File: src/rtl/vector_operand_loader.sv
// Stream-to-vector front end: parses LOAD_A / LOAD_B / EXEC frames from a word stream
// into operand vectors, lengths and ALU controls. Optional VLOAD_ZERO_FILL_EN clears the target on LEN.
module vector_operand_loader #(
  parameter int BITS = 8,
  parameter int N    = 4
) (
  input  logic            clk,
  input  logic            rst,
  input  logic [BITS-1:0] in_data,
  input  logic            in_valid,
  output logic            in_ready,
  output logic [BITS-1:0] A [N-1:0],
  output logic [7:0]      A_len,
  output logic [BITS-1:0] B [N-1:0],
  output logic [7:0]      B_len,
  output logic [BITS-1:0] scalar,
  output logic [2:0]      op_sel,
  output logic            scalar_sel,
  output logic            set,
  output logic            en,
  output logic            overflow,
  output logic            cmd_err
);

  typedef enum logic [2:0] {S_IDLE, S_LEN, S_DATA, S_DRAIN, S_SCALAR, S_ISSUE} state_e;

  state_e          state_q, state_d;
  logic [7:0]      idx_q, idx_d, len_q, len_d, a_len_q, a_len_d, b_len_q, b_len_d;
  logic            tgt_q, tgt_d, pssel_q, pssel_d, ssel_q, ssel_d;
  logic [2:0]      pop_q, pop_d, op_q, op_d;
  logic [BITS-1:0] scalar_q, scalar_d;
  logic [BITS-1:0] a_q [N-1:0];
  logic [BITS-1:0] a_d [N-1:0];
  logic [BITS-1:0] b_q [N-1:0];
  logic [BITS-1:0] b_d [N-1:0];
  logic            en_q, en_d, ovf_q, ovf_d, err_q, err_d;
  logic            xfer, commit;
  logic [7:0]      cap_len, commit_len;
  logic [8:0]      idx_nxt;

  localparam logic [8:0] NCAP = 9'(N);

  assign xfer    = in_valid & in_ready;
  assign idx_nxt = {1'b0, idx_q} + 9'd1;
  assign cap_len = ({1'b0, len_q} > NCAP) ? 8'(N) : len_q;

  always_ff @(posedge clk or posedge rst) begin
    if (rst) begin
      state_q  <= S_IDLE;
      idx_q    <= '0;
      len_q    <= '0;
      tgt_q    <= 1'b0;
      pop_q    <= '0;
      pssel_q  <= 1'b0;
      a_q      <= '{default: '0};
      b_q      <= '{default: '0};
      a_len_q  <= '0;
      b_len_q  <= '0;
      scalar_q <= '0;
      op_q     <= '0;
      ssel_q   <= 1'b0;
      en_q     <= 1'b0;
      ovf_q    <= 1'b0;
      err_q    <= 1'b0;
    end else begin
      state_q  <= state_d;
      idx_q    <= idx_d;
      len_q    <= len_d;
      tgt_q    <= tgt_d;
      pop_q    <= pop_d;
      pssel_q  <= pssel_d;
      a_q      <= a_d;
      b_q      <= b_d;
      a_len_q  <= a_len_d;
      b_len_q  <= b_len_d;
      scalar_q <= scalar_d;
      op_q     <= op_d;
      ssel_q   <= ssel_d;
      en_q     <= en_d;
      ovf_q    <= ovf_d;
      err_q    <= err_d;
    end
  end

  always_comb begin
    state_d = state_q;
    case (state_q)
      S_IDLE:   if (xfer) begin
                  case (in_data[1:0])
                    2'd0, 2'd1: state_d = S_LEN;
                    2'd2:       state_d = S_SCALAR;
                    default:    state_d = S_IDLE;
                  endcase
                end
      S_LEN:    if (xfer) state_d = (in_data[7:0] == 8'd0) ? S_IDLE : S_DATA;
      // Last in-range element either finishes the frame or hands the tail to DRAIN.
      S_DATA:   if (xfer) begin
                  if (idx_nxt == {1'b0, len_q}) state_d = S_IDLE;
                  else if (idx_nxt == NCAP)     state_d = S_DRAIN;
                end
      S_DRAIN:  if (xfer && idx_nxt == {1'b0, len_q}) state_d = S_IDLE;
      S_SCALAR: if (xfer) state_d = S_ISSUE;
      S_ISSUE:  state_d = S_IDLE;
      default:  state_d = S_IDLE;
    endcase
  end

  always_comb begin
    idx_d = idx_q;  len_d = len_q;  tgt_d = tgt_q;  pop_d = pop_q;  pssel_d = pssel_q;
    a_d = a_q;  b_d = b_q;  a_len_d = a_len_q;  b_len_d = b_len_q;
    scalar_d = scalar_q;  op_d = op_q;  ssel_d = ssel_q;
    en_d = en_q;  ovf_d = ovf_q;  err_d = err_q;
    commit = 1'b0;  commit_len = '0;
    case (state_q)
      S_IDLE: if (xfer) begin
        tgt_d   = in_data[0];
        pop_d   = in_data[4:2];
        pssel_d = in_data[5];
        if (in_data[1:0] == 2'd3) err_d = 1'b1;
      end
      S_LEN: if (xfer) begin
        len_d = in_data[7:0];
        idx_d = '0;
`ifdef VLOAD_ZERO_FILL_EN
        for (int i = 0; i < N; i++) begin
          if (tgt_q) b_d[i] = '0;
          else       a_d[i] = '0;
        end
`endif
        if (in_data[7:0] == 8'd0) commit = 1'b1;
      end
      S_DATA: if (xfer) begin
        for (int i = 0; i < N; i++) begin
          if (idx_q == 8'(i)) begin
            if (tgt_q) b_d[i] = in_data;
            else       a_d[i] = in_data;
          end
        end
        idx_d      = idx_nxt[7:0];
        commit_len = cap_len;
        if (idx_nxt == {1'b0, len_q}) commit = 1'b1;
        else if (idx_nxt == NCAP)     ovf_d  = 1'b1;
      end
      S_DRAIN: if (xfer) begin
        idx_d      = idx_nxt[7:0];
        commit_len = cap_len;
        if (idx_nxt == {1'b0, len_q}) commit = 1'b1;
      end
      S_SCALAR: if (xfer) begin
        scalar_d = in_data;
        op_d     = pop_q;
        ssel_d   = pssel_q;
      end
      S_ISSUE: en_d = 1'b1;
      default: ;
    endcase
    if (commit) begin
      if (tgt_q) b_len_d = commit_len;
      else       a_len_d = commit_len;
    end
  end

  always_comb begin
    in_ready = 1'b0;
    set      = 1'b0;
    if (!rst) in_ready = (state_q != S_ISSUE);
    if (state_q == S_ISSUE) set = 1'b1;
  end

  assign A          = a_q;
  assign B          = b_q;
  assign A_len      = a_len_q;
  assign B_len      = b_len_q;
  assign scalar     = scalar_q;
  assign op_sel     = op_q;
  assign scalar_sel = ssel_q;
  assign en         = en_q;
  assign overflow   = ovf_q;
  assign cmd_err    = err_q;

endmodule

File: config.mk
export PLATFORM = asap7
export DESIGN_NAME = vector_operand_loader
export DESIGN_NICKNAME = d
export VERILOG_FILES = /design/src/rtl/vector_operand_loader.sv
export SDC_FILE = /design/constraint.sdc
export NUM_CORES = 1
export LEC_CHECK = 0
export BUFFER_PORTS_ARGS = -buffer_cell BUFx2_ASAP7_75t_R
export CAP_MARGIN = 30
export CORE_MARGIN = 1
export CORE_UTILIZATION = 51
export CORNER = BC
export DETAILED_ROUTE_END_ITERATION = 16
export GPL_TIMING_DRIVEN = 0
export PLACE_DENSITY = 0.75
export SLEW_MARGIN = 20
export SYNTH_ARGS = -nofsm -noshare
export SYNTH_HDL_FRONTEND = slang
export SYNTH_SLANG_ARGS = --single-unit
File: constraint.sdc
# times in ps, capacitances in fF
create_clock -name clk -period 410 [get_ports clk]
set_input_delay 20.5 -clock clk [delete_from_list [all_inputs] [get_ports clk]]
set_output_delay 20.5 -clock clk [all_outputs]
set_load 3 [all_outputs]
Word level (Yosys, flattened, before mapping)
Cells that the tools add are included.
{ "word_totals": {"reg_bits": 119, "inputBits": 11, "output_inout_bits": 97, "word_cells": 96} }
{ "op_classes": {"add_sub_neg": 1, "n_lt_le_gt_ge": 1, "eq_ne": 21, "n_mux": 23, "bitwise": 3, "n_reduce_logical": 25} }
{ "ops": {"columns": ["operator", "count"], "rows": [
  ["8-bit 2-to-1 mux", 5],
  ["4-bit AND reduction", 9],
  ["3-bit 2-to-1 mux", 7],
  ["8-bit by 2-bit == test with 1-bit output, second input constant", 2],
  ["8-bit logical NOT", 2],
  ["8-bit case mux with 2 select lines", 1],
  ["3-bit case mux with 5 select lines", 1],
  ["2-bit != test, second input constant", 5],
  ["2-bit AND reduction", 5],
  ["8-bit by 1-bit adder with 9-bit output, second input constant", 1],
  ["9-bit by 3-bit == test with 1-bit output, second input constant", 1],
  ["9-bit by 8-bit == test with 1-bit output", 1],
  ["8-bit by 1-bit == test with 1-bit output, second input constant", 1],
  ["8-bit by 3-bit > comparator with 1-bit output, second input constant", 1],
  ["3-bit by 2-bit == test with 1-bit output, second input constant", 2],
  ["3-bit == test, second input constant", 2],
  ["1-bit 2-to-1 mux", 6],
  ["3-bit != test, second input constant", 2],
  ["3-bit case mux with 2 select lines", 1],
  ["3-bit AND reduction", 2],
  ["6-bit AND reduction", 1],
  ["2-bit == test, second input constant", 2],
  ["2-bit OR reduction", 2],
  ["3-bit by 1-bit == test with 1-bit output, second input constant", 1],
  ["10 further kinds", 11]
]} }

Logic depth before layout (Yosys ltp)
Gate-level depths: netlist (run 1).
{ "depth": {"depth_word": 6, "depth_mapped": 9, "ltp_nobuf": 6} }

Least setup slack after synthesis (run 1)
Ideal clock, no wire load.
{ "synth_path": {"kind": "input port to flip-flop", "start": "input port rst", "end": "register len_q[0]", "setup_ps": 14.7, "t_arrival_ps": 413.0, "required_ps": 395.3, "slack_ps": -17.7, "stages": 7, "n_path_buf": 2, "path_cell_list": "INVx1 AND2x2 NAND2x1 OR2x2 BUFx2 BUFx2 OA21x2"} }
{ "synth_between": {"elab_chain_cells": 3} }
{ "synth_rtl": {"columns": ["item", "line_no", "source"], "rows": [
  ["start, declared", "8", "input logic rst,"],
  ["1-bit 2-to-1 mux", "166", "if (!rst) in_ready = (state_q != S_ISSUE);"],
  ["1-bit AND", "43", "assign xfer = in_valid & in_ready;"],
  ["2-bit AND reduction (no line)", null, null],
  ["end signal, assigned", "68", "len_q <= len_d;"],
  ["end, declared", "28", "logic [7:0] idx_q, idx_d, len_q, len_d, a_len_q, a_len_d, b_len_q, b_len_d;"]
]} }
Every way passes these cells.
A chain may end at the register's enable or synchronous reset.

Worst setup path after layout (run 1)
{ "layout_path": {"start": "register idx_q[3]", "end": "register state_q[0]"} }
{ "layout_between": {"elab_chain_cells": 5, "word_cells_on_any_way": 10, "classes_between": "add/sub (1); eq/ne (4); mux (3); reduce/logical (2)"} }
{ "layout_rtl": {"columns": ["item", "line_no", "source"], "rows": [
  ["start, declared", "28", null],
  ["start signal, assigned", "67", "idx_q <= idx_d;"],
  ["8-bit by 1-bit adder with 9-bit output (*)", "44", "assign idx_nxt = {1'b0, idx_q} + 9'd1;"],
  ["9-bit by 8-bit == test with 1-bit output", "98, 101", null],
  ["3-bit 2-to-1 mux or 1-bit logical AND (tied branches)", "98, 101", null],
  ["3-bit 2-to-1 mux or 2-bit != test (tied branches)", null, null],
  ["3-bit case mux with 5 select lines or 6-bit AND reduction (tied branches)", null, null],
  ["end signal, assigned", "66", "state_q <= state_d;"],
  ["end, declared", "27", "state_e state_q, state_d;"]
]} }
Mark *: on every way between the ends. The rest lies on a longest branch, timed or not. The select of a mux whose other input is x is not followed.

==> results.py, run 1 <==
metrics = {
    "outcome": {
        "run_status": "finished clean",
    },
    "timing": {
        "drv_slew": 0,
        "setup_viol": 0,
        "period_needed_ps": 280,
        "fmax_mhz": 3570,
        "tightest_slew_ps": 77.3,
        "max_slew_margin_pct": 75.8,
        "tns_ps": 0,
        "grt_setup_unrepaired": "no",
        "layout_setup_ws_ps": 130,
        "finalCritPeriodShare_pct": 68.4,
        "hold_viol": 0,
        "skew_ps": 3.75,
    },
    "cells_and_area": {
        "final_layout_size_suffix_gt1_share_pct": 37.6,
        "post-route-util_pct": 64.1,
        "area_delta_synth_final_pct": 22.7,
        "n_fill_cell": 833,
        "antenna_cells": 0,
        "final_area_um2": 100,
        "fin_nets": 832,
    },
    "routing": {
        "drc": 0,
        "routed_wirelength_um": 1820,
        "route.m3.wl_um": 891,
        "via_count": 6072,
        "m2_length_um": 627,
        "drtIter0Drc": 204,
        "ant_nets": 0,
        "wl_m4_um": 243,
        "drt_pass1_iterations": 4,
        "viasPerCell": 6.62,
        "wl_per_cell_um": 1.98,
    },
    "logic_synthesis": {
        "ys_types": 35,
        "yosysTopAreaCell": "DFFASRHQNx1",
        "async_flop_share_pct": 100,
        "ys_seq_area_share_pct": 50.6,
        "synth_warnings": 1,
        "synthXorXnorAreaFrac_pct": 1.77,
        "syn_area_per_cell_um2": 0.141,
        "synth_cells": 578,
        "synth_compound_area_share_pct": 25.8,
        "yosys.area_share.simple_pct": 11.4,
        "synth_comb_area_leader": "compound AO/OA/AOI/OAI gates",
        "synth_top_area_share_pct": 50.6,
        "yosysMostFrequentCell": "DFFASRHQNx1",
        "yosys-top-cells-area": "DFFASRHQNx1 (51%), OA21x2 (12%), AO21x1 (8.3%), INVx1 (5.7%), NAND2x1 (4.2%)",
        "synthAdderAreaFrac_pct": 0,
        "synth_flop_cell": "DFFASRHQNx1",
        "synth_seq_cells": 109,
        "synthTopCellsByCount": "DFFASRHQNx1 (109), INVx1 (107), OA21x2 (98), AO21x1 (77), BUFx2 (41)",
        "syn_area_um2": 81.6,
    },
    "floorplanning": {
        "pin_count": 108,
        "rows": 46,
        "dieArea_um2": 215,
        "die_w_um": 14.7,
        "coreArea_um2": 156,
        "start_util_pct": 52.2,
        "die_y_um": 14.7,
    },
    "clocking": {
        "cts_post_setup_buffers_inserted": 0,
        "cts_buffers": 9,
        "worstSkewPairLatency_ps": 50,
        "cts.path.max_buffers": 2,
        "root_buffer": "BUFx4",
        "cts_tree": "done",
        "cts_resized": 0,
        "clock_sinks": 109,
        "ctsHtreeMaxLevel": 3,
        "clk_pin_slew_ps": 22,
    },
    "worst_setup_path": {
        "endpoint_kind": "flop",
        "r2r-end": "state_q[0]",
        "cp_slowest_cell": "DFFASRHQNx1",
        "r2r.worst_path.cells": 8,
        "r2r_start": "idx_q[3]",
        "critPathKind": "reg2reg",
        "rrSetupSlack_ps": 130,
        "worstPathArrival_ps": 319,
        "crit_path_start_kind": "flop",
        "path_cells": "OR5x1 > BUFx6f > OR4x1 > OA211x2 > OR5x1 > BUFx6f > AOI22x1 > OA22x2",
        "critPathMaxFanout": 10,
        "worst_ep_required_time_ps": 449,
        "cpPeakStageDelay_ps": 62,
    },
    "pwr": {
        "ir_drop_mv": 3.75,
        "cellLeakagePower_nw": 51.0,
        "power-per-cell-area_mw_per_mm2": 18700,
    },
    "global_route": {
        "grt_max_degree": 55,
        "grt_pass1_wl_um": 2880,
        "grt_overflow_total": 0,
        "track_usage_pct": 10.7,
        "grt_pass1_vias": 5723,
    },
    "flow_run": {
        "maxCapViolations": 0,
    },
    "place": {
        "port_buffers": 97,
        "routabilityCongestion": 0.559,
        "placed_area_um2": 97.2,
        "dpl.hpwl_um": 1300,
        "pre_cts_ws_ps": 135,
    },
    "min_path": {
        "hold_path.class": "in2async",
    },
}
==> worst max-delay path, delay by kind of cell, from the launching register on <==
family          cells  cell delay (ps)
buf+inv             2               40
flops               1               62
compound gates      3               63
simple gates        3              102
==> stage by stage <==
stage	hold slack, ps	std cells	power (mW)
4_1_cts	3.01	917	1.87
6_report	3.78	917	1.87
3_5_place_dp	33.8	886	1.65
5_1_grt	1.26	917	1.93
3_3_place_gp	37.1	884	1.63
2_1_floorplan	22.9	695	1.44
==> layer usage <==
metal,global-route usage [%],vias up,part of all wire (%)
M5,2.93,2,3.0
M1,-,2232,-
M2,24.4,3295,34
M3,21.1,470,49
M6,0,0,0.055
M7,0,-,0
M4,4.13,73,13
==> report_power, final <==
group	switching (mW)	leakage, nW	total [mW]	internal, mW
clock	0.129	1.42	0.229	0.0999
combinational	0.499	37.4	0.983	0.484
sequential	0.0844	12.2	0.659	0.574
==> cells by family (layout without fill, tap and decap cells) <==
logic type,after synthesis,after routing
AO/OA/AOI/OAI,205,205
XOR/XNOR,9,9
buffers and inverters,153,283
flip-flops,109,109
other,2,119
AND/OR/NAND/NOR,100,100
==> timing repair <==
action / in CTS / in global routing
hold endpoints to repair: 28 / 0
endpoints found under the setup margin: 0 / 0
hold buffers: 16 / 0
==> how the worst max path moves through the flow <==
stage | start | endpoint | slack, ps | depth (start not counted)
4_1_cts | idx_q[1] | state_q[0] | 133 | 9
6_report | idx_q[3] | state_q[0] | 130 | 8
3_5_place_dp | idx_q[3] | state_q[0] | 135 | 8
5_1_grt | idx_q[1] | state_q[0] | 124 | 9
3_3_place_gp | rst | A[3] | 59 | 7
2_1_floorplan | rst | scalar[0] | 106 | 8
==> flip-flops by register name (all words and copies together) (netlist names) <==
register    flops
A              32
B              32
idx_q           8
len_q           8
scalar          8
A_len           3
B_len           3
op_sel          3
pop_q           3
state_q         3
cmd_err         1
en              1
overflow        1
pssel_q         1
scalar_sel      1
tgt_q           1
==> layout by cell type, fill, tap and decap left out, drive strengths merged, types with 4 or more instances in the layout <==
cell / count
OR5: 4
INV: 109
AO211: 4
DFFASRHQN: 109
OAI21: 6
OR4: 5
AND2: 11
AND3: 8
XNOR2: 6
NOR2: 5
AOI21: 6
AO21: 78
TIEHI: 109
OA21: 98
TIELO: 10
BUF: 174
OR3: 12
NAND2: 39
OR2: 7
==> final cells by class <==
cell class	instances	area [um2]	area share, %
buffer	46	3.66	3.66
inverter	107	4.71	4.70
multi-input combinational	314	31.9	31.8
clock buffer	13	1.62	1.62
sequential	109	41.3	41.3
tie	119	5.21	5.20
tap	92	2.68	2.68
timing repair buffer	115	8.88	8.87
clock inverter	2	0.175	0.175
No activity file was read; power rests on OpenSTA's default activity.
==> run 2: changes to the inputs <==
Settings changed: CORE_UTILIZATION 51 to 53, PLACE_DENSITY 0.75 to 0.74.
Clock period 410 ps to 280 ps, I/O delays scaled along.
==> run 2 against run 1 <==
Clock power is 42% higher. Via count increased by 1.4%. Core utilization grew 3.3 points. First-iteration DRC count down 21%. Setup slack got worse by 120 ps. Sequential share of layout area decreased by 0.48 points. Final area up 1.2%. Sequential power grew 46%. Hold slack got worse by 0.31 ps. Fmax rose by 2.2%. Critical path type unchanged. Largest cell class unchanged.
==> results.py, run 2 (synthesis gave the netlist of run 1 again) <==
metrics = {
    "worst_setup_path": {
        "r2r_start": "idx_q[0]",
        "endpoint_kind": "flop",
        "critPathMaxFanout": 10,
        "worst_ep_required_time_ps": 318,
        "path_cells": "BUFx6f > OR5x1 > BUFx6f > OR4x1 > OA211x2 > OR5x1 > BUFx6f > AOI22x1 > OA22x2",
        "r2r-end": "state_q[0]",
        "worstPathArrival_ps": 312,
        "cp_slowest_cell": "DFFASRHQNx1",
        "critPathKind": "reg2reg",
        "cp_common_cell": "BUFx6f",
        "r2r.worst_path.cells": 9,
        "critPathLaunch": "idx_q[0]",
        "cpPeakStageDelay_ps": 45,
        "rrSetupSlack_ps": 6,
        "crit_path_start_kind": "flop",
    },
    "place": {
        "port_buffers": 97,
        "placed_area_um2": 97.1,
        "dpl.hpwl_um": 1270,
        "dp.cells": 884,
        "pre_cts_ws_ps": 5.56,
        "routabilityCongestion": 0.542,
    },
    "routing": {
        "drc": 0,
        "drtIter0Drc": 161,
        "via_count": 6156,
        "drt_pass1_iterations": 4,
        "ant_nets": 0,
        "wl_per_cell_um": 1.94,
        "routed_wirelength_um": 1800,
        "viasPerCell": 6.63,
    },
    "min_path": {
        "hold_depth": 4,
        "hp-start": "in_data[3]",
        "hold_path.class": "in2reg",
        "whs_endpoint": "B[27]",
    },
    "cells_and_area": {
        "multi_input_area_um2": 31.9,
        "final_layout_size_suffix_gt1_share_pct": 38.5,
        "final_cells": 928,
        "n_fill_cell": 818,
        "final_cell_mix": "BUFx2 (159), DFFASRHQNx1 (109), TIEHIx1 (109), INVx1 (106), OA21x2 (98)",
        "antenna_cells": 0,
        "area_delta_synth_final_pct": 24.1,
        "final_common_cell": "BUFx2",
        "seq_area_um2": 41.3,
        "final_area_um2": 101,
        "fin_nets": 845,
    },
    "global_route": {
        "track_usage_pct": 10.4,
        "grt_max_degree": 52,
        "grt_pass1_vias": 5501,
        "grt_overflow_total": 0,
        "grt_pass1_wl_um": 2760,
    },
    "pwr": {
        "p_clk_share_pct": 11.8,
        "cellLeakagePower_nw": 52.4,
        "switchingPower_mw": 1.05,
        "seq_power_share_pct": 35.0,
        "ir_drop_mv": 5.26,
        "p_comb_share_pct": 53.2,
        "swShare_pct": 38.1,
        "p_int_mw": 1.70,
        "power-per-cell-area_mw_per_mm2": 27200,
    },
    "clocking": {
        "root_buffer": "BUFx4",
        "cts_buffers": 9,
        "ctsHtreeMaxLevel": 3,
        "worstSkewPairLatency_ps": 50,
        "cts_tree": "done",
        "cts.path.max_buffers": 2,
        "clock_sinks": 109,
        "clk_pin_slew_ps": 23,
    },
    "floorplanning": {
        "coreArea_um2": 150,
        "die_y_um": 14.4,
        "die_w_um": 14.4,
        "rows": 45,
        "start_util_pct": 54.3,
        "dieArea_um2": 208,
        "pin_count": 108,
    },
    "timing": {
        "tightest_slew_ps": 99.9,
        "max_slew_margin_pct": 68.8,
        "setup_viol": 0,
        "period_needed_ps": 274,
        "layout_setup_ws_ps": 5.55,
        "finalCritPeriodShare_pct": 98.0,
        "hold_viol": 0,
        "grt_setup_unrepaired": "no",
        "skew_ps": 3.29,
        "drv_slew": 0,
        "fmax_mhz": 3640,
    },
    "outcome": {
        "run_status": "finished clean",
    },
    "flow_run": {
        "maxCapViolations": 0,
    },
}
-- run 2: cell types whose count changed in the layout (fill, tap and decap cells not counted), sizes merged --
cell	delta
BUF	+13
CKINVDC	+1
INV	-1
-- run 2: area by class of cell --
class                      instances  area share (%)
tie                              119            5.14
timing repair buffer             128            9.85
multi-input combinational        314            31.5
tap                               90            2.59
inverter                         107            4.65
clock buffer                      13            1.45
buffer                            46            3.67
sequential                       109            40.8
clock inverter                     2           0.389
-- run 2: worst max-delay path by stage --
stage / to / depth (start not counted)
after global placement: A[4] / 7
final: state_q[0] / 9
after floorplan: state_q[0] / 9
after detailed placement: state_q[0] / 8
after global routing: state_q[0] / 9
after CTS: state_q[0] / 8
-- run 2: power groups by stage --
stage / Sequential (mW) / Combinational (mW) / Clock, mW
after global routing: 0.974 / 1.52 / 0.341
final: 0.962 / 1.46 / 0.326
after detailed placement: 0.983 / 1.42 / 0
after floorplan: 0.967 / 1.13 / 0
after global placement: 0.981 / 1.40 / 0
after CTS: 0.965 / 1.43 / 0.326
-- run 2: metrics by stage --
stage          util (%)  TNS (ps)  total power, mW  hold slack (ps)
2_1_floorplan         -         0             2.10             16.4
3_3_place_gp       64.2     -1191             2.38             33.5
3_5_place_dp       64.6         0             2.41             29.4
4_1_cts            66.7         0             2.72             1.96
5_1_grt            67.4         0             2.84            0.127
6_report           67.4         0             2.75             3.47
-- run 2: worst max-delay path, delay by kind of cell, from the launching register on --
family                 cells  cell delay (ps)
flip-flops                 1               45
AND/OR/NAND/NOR            3               97
buffers and inverters      3               56
AO/OA/AOI/OAI              3               61
-- run 2: metal layers --
layer / wire length [um] / vias to the layer above / global-route usage, %
M6: 0 / 0 / 0
M2: 640 / 3366 / 24.2
M4: 223 / 69 / 3.22
M5: 61 / 0 / 3.51
M1: - / 2258 / -
M7: 0 / - / 0
M3: 872 / 463 / 20.3
-- run 2: repair_timing --
action / in CTS / in global routing
setup buffers: 0 / 10
resized for setup: 0 / 1
hold buffers: 18 / 0
endpoints found under the setup margin: 0 / 7
endpoints found under the hold margin: 32 / 0
==> run 3: changes to the inputs <==
Settings changed: CTS_CLUSTER_DIAMETER set to 10, REMOVE_ABC_BUFFERS set to 1.
==> run 3 against run 2 <==
Die area is the same. Final area shrank 3.1%. Wire length shrank 3.6%. Clock-buffer cell count is the same.
==> results.py, run 3 (synthesis gave the netlist of run 1 again) <==
metrics = {
    "outcome": {
        "run_status": "finished clean",
    },
    "routing": {
        "wl_per_cell_um": 1.97,
        "drtIter0Drc": 207,
        "ant_nets": 0,
        "routed_wirelength_um": 1730,
        "drc": 0,
        "viasPerCell": 6.77,
        "via_count": 5961,
        "drt_pass1_iterations": 4,
    },
    "worst_setup_path": {
        "worst_ep_required_time_ps": 327,
        "cpPeakStageDelay_ps": 76,
        "endpoint_kind": "flop",
        "path_cells": "AND4x1 > AND2x2 > AND5x2 > NAND2x1 > OA21x2",
        "critPathKind": "reg2reg",
        "worstPathArrival_ps": 327,
        "critPathMaxFanout": 36,
        "cp_slowest_cell": "DFFASRHQNx1",
        "r2r.worst_path.cells": 5,
        "crit_path_start_kind": "flop",
    },
    "cells_and_area": {
        "antenna_cells": 0,
        "final_layout_size_suffix_gt1_share_pct": 35.5,
        "area_delta_synth_final_pct": 20.3,
        "final_common_cell": "BUFx2",
        "n_fill_cell": 779,
        "final_cell_mix": "BUFx2 (111), DFFASRHQNx1 (109), TIEHIx1 (109), INVx1 (106), OA21x2 (98)",
        "fin_nets": 797,
    },
    "pwr": {
        "total_power_mw": 2.73,
        "switchingPower_mw": 1.06,
        "cellLeakagePower_nw": 49.0,
        "power-per-cell-area_mw_per_mm2": 27900,
        "p_clk_share_pct": 12.5,
        "p_comb_share_pct": 51.4,
        "p_int_mw": 1.68,
        "swShare_pct": 38.6,
        "seq_power_share_pct": 36.0,
        "ir_drop_mv": 6.32,
    },
    "global_route": {
        "grt_pass1_vias": 5626,
        "grt_max_degree": 46,
        "track_usage_pct": 10.3,
        "grt_pass1_wl_um": 2770,
        "grt_overflow_total": 0,
    },
    "floorplanning": {
        "pin_count": 108,
        "dieArea_um2": 208,
        "start_util_pct": 54.3,
        "die_w_um": 14.4,
        "rows": 45,
        "die_y_um": 14.4,
        "coreArea_um2": 150,
    },
    "timing": {
        "setup_viol": 0,
        "hold_viol": 0,
        "tns_ps": 0,
        "max_slew_margin_pct": 62.7,
        "tightest_slew_ps": 119,
        "skew_ps": 3.50,
        "grt_setup_unrepaired": "yes",
        "period_needed_ps": 279,
        "fmax_mhz": 3580,
        "finalCritPeriodShare_pct": 99.8,
        "drv_slew": 0,
    },
    "clocking": {
        "clk_pin_slew_ps": 23,
        "cts_tree": "done",
        "cts_buffers": 9,
        "worstSkewPairLatency_ps": 51,
        "ctsHtreeMaxLevel": 3,
        "cts.path.max_buffers": 2,
        "root_buffer": "BUFx4",
        "clock_sinks": 109,
    },
    "flow_run": {
        "maxCapViolations": 0,
    },
    "min_path": {
        "hold_depth": 3,
        "hold_path.class": "in2reg",
    },
    "place": {
        "port_buffers": 97,
        "dpl.hpwl_um": 1160,
        "routabilityCongestion": 0.568,
    },
}
## run 3: cell types whose count changed in the layout (fill, tap and decap cells not counted), sizes merged
cell,previous run,this run
OR5,4,5
INV,108,109
BUF,187,138
## run 3: timing repair
item                                   4_1_cts  5_1_grt
setup buffers                               11        3
gates resized for setup                      5        1
endpoints found under the hold margin      117        0
pin swaps                                    1        2
setup endpoints to repair                   74       71
cloned                                       1        0
hold buffers                                12        0
## run 3: cell type report
type	instances	area, um2	area share [%]
inverter	107	4.71	4.80
timing repair buffer	125	9.81	10.0
clock buffer	13	1.53	1.56
multi-input combinational	315	32.4	33.0
sequential	109	41.3	42.1
tie	119	5.21	5.30
clock inverter	3	0.525	0.535
tap	90	2.62	2.67
## run 3: routing by layer
| metal | vias up | GRT usage [%] | routed length, um |
|---|---|---|---|
| M3 | 433 | 20.4 | 861 |
| M5 | 0 | 3.18 | 51 |
| M7 | - | 0 | 0 |
| M6 | 0 | 0 | 0 |
| M2 | 3290 | 23.3 | 595 |
| M4 | 71 | 3.49 | 224 |
| M1 | 2167 | - | - |
## run 3: metrics by stage
stage	cells	cell area, um2	setup WS [ps]	util (%)	hold WS [ps]
finish	881	98.2	0.565	65.3	4.87
floorplan	649	83.1	-180	-	16.4
global placement	836	92.8	-278	61.7	37.2
CTS	878	97.9	3.48	65.2	3.61
global route	881	98.2	-8.59	65.3	3.10
detailed placement	838	93.4	-36.9	62.2	30.4
## run 3: worst max-delay path, delay by kind of cell, from the launching register on
kind               cells  cell delay (ps)
AOI/OAI and AO/OA      1               27
DFF                    1               76
and+or+nand+nor        4              155
## run 3: worst paths after layout
check / startpoint / end / slack [ps]
worst min-delay path: in_data[6] / B[6] / 5
min in group asynchronous: rst / A_len[1] / 13
worst max register to register: idx_q[5] / A[19] / 0.6
worst max-delay path: idx_q[5] / A[19] / 0.6
max in group asynchronous: rst / A[16] / 175
worst min register to register: cmd_err / cmd_err / 38
## run 3: power by group through the flow
stage                     registers [mW]  clock network, mW  logic [mW]
after floorplan                     1.00                  0        1.04
after global placement              1.02                  0        1.31
after detailed placement            1.02                  0        1.33
after CTS                          0.986              0.344        1.41
after global routing               0.998              0.360        1.47
final                              0.986              0.343        1.41
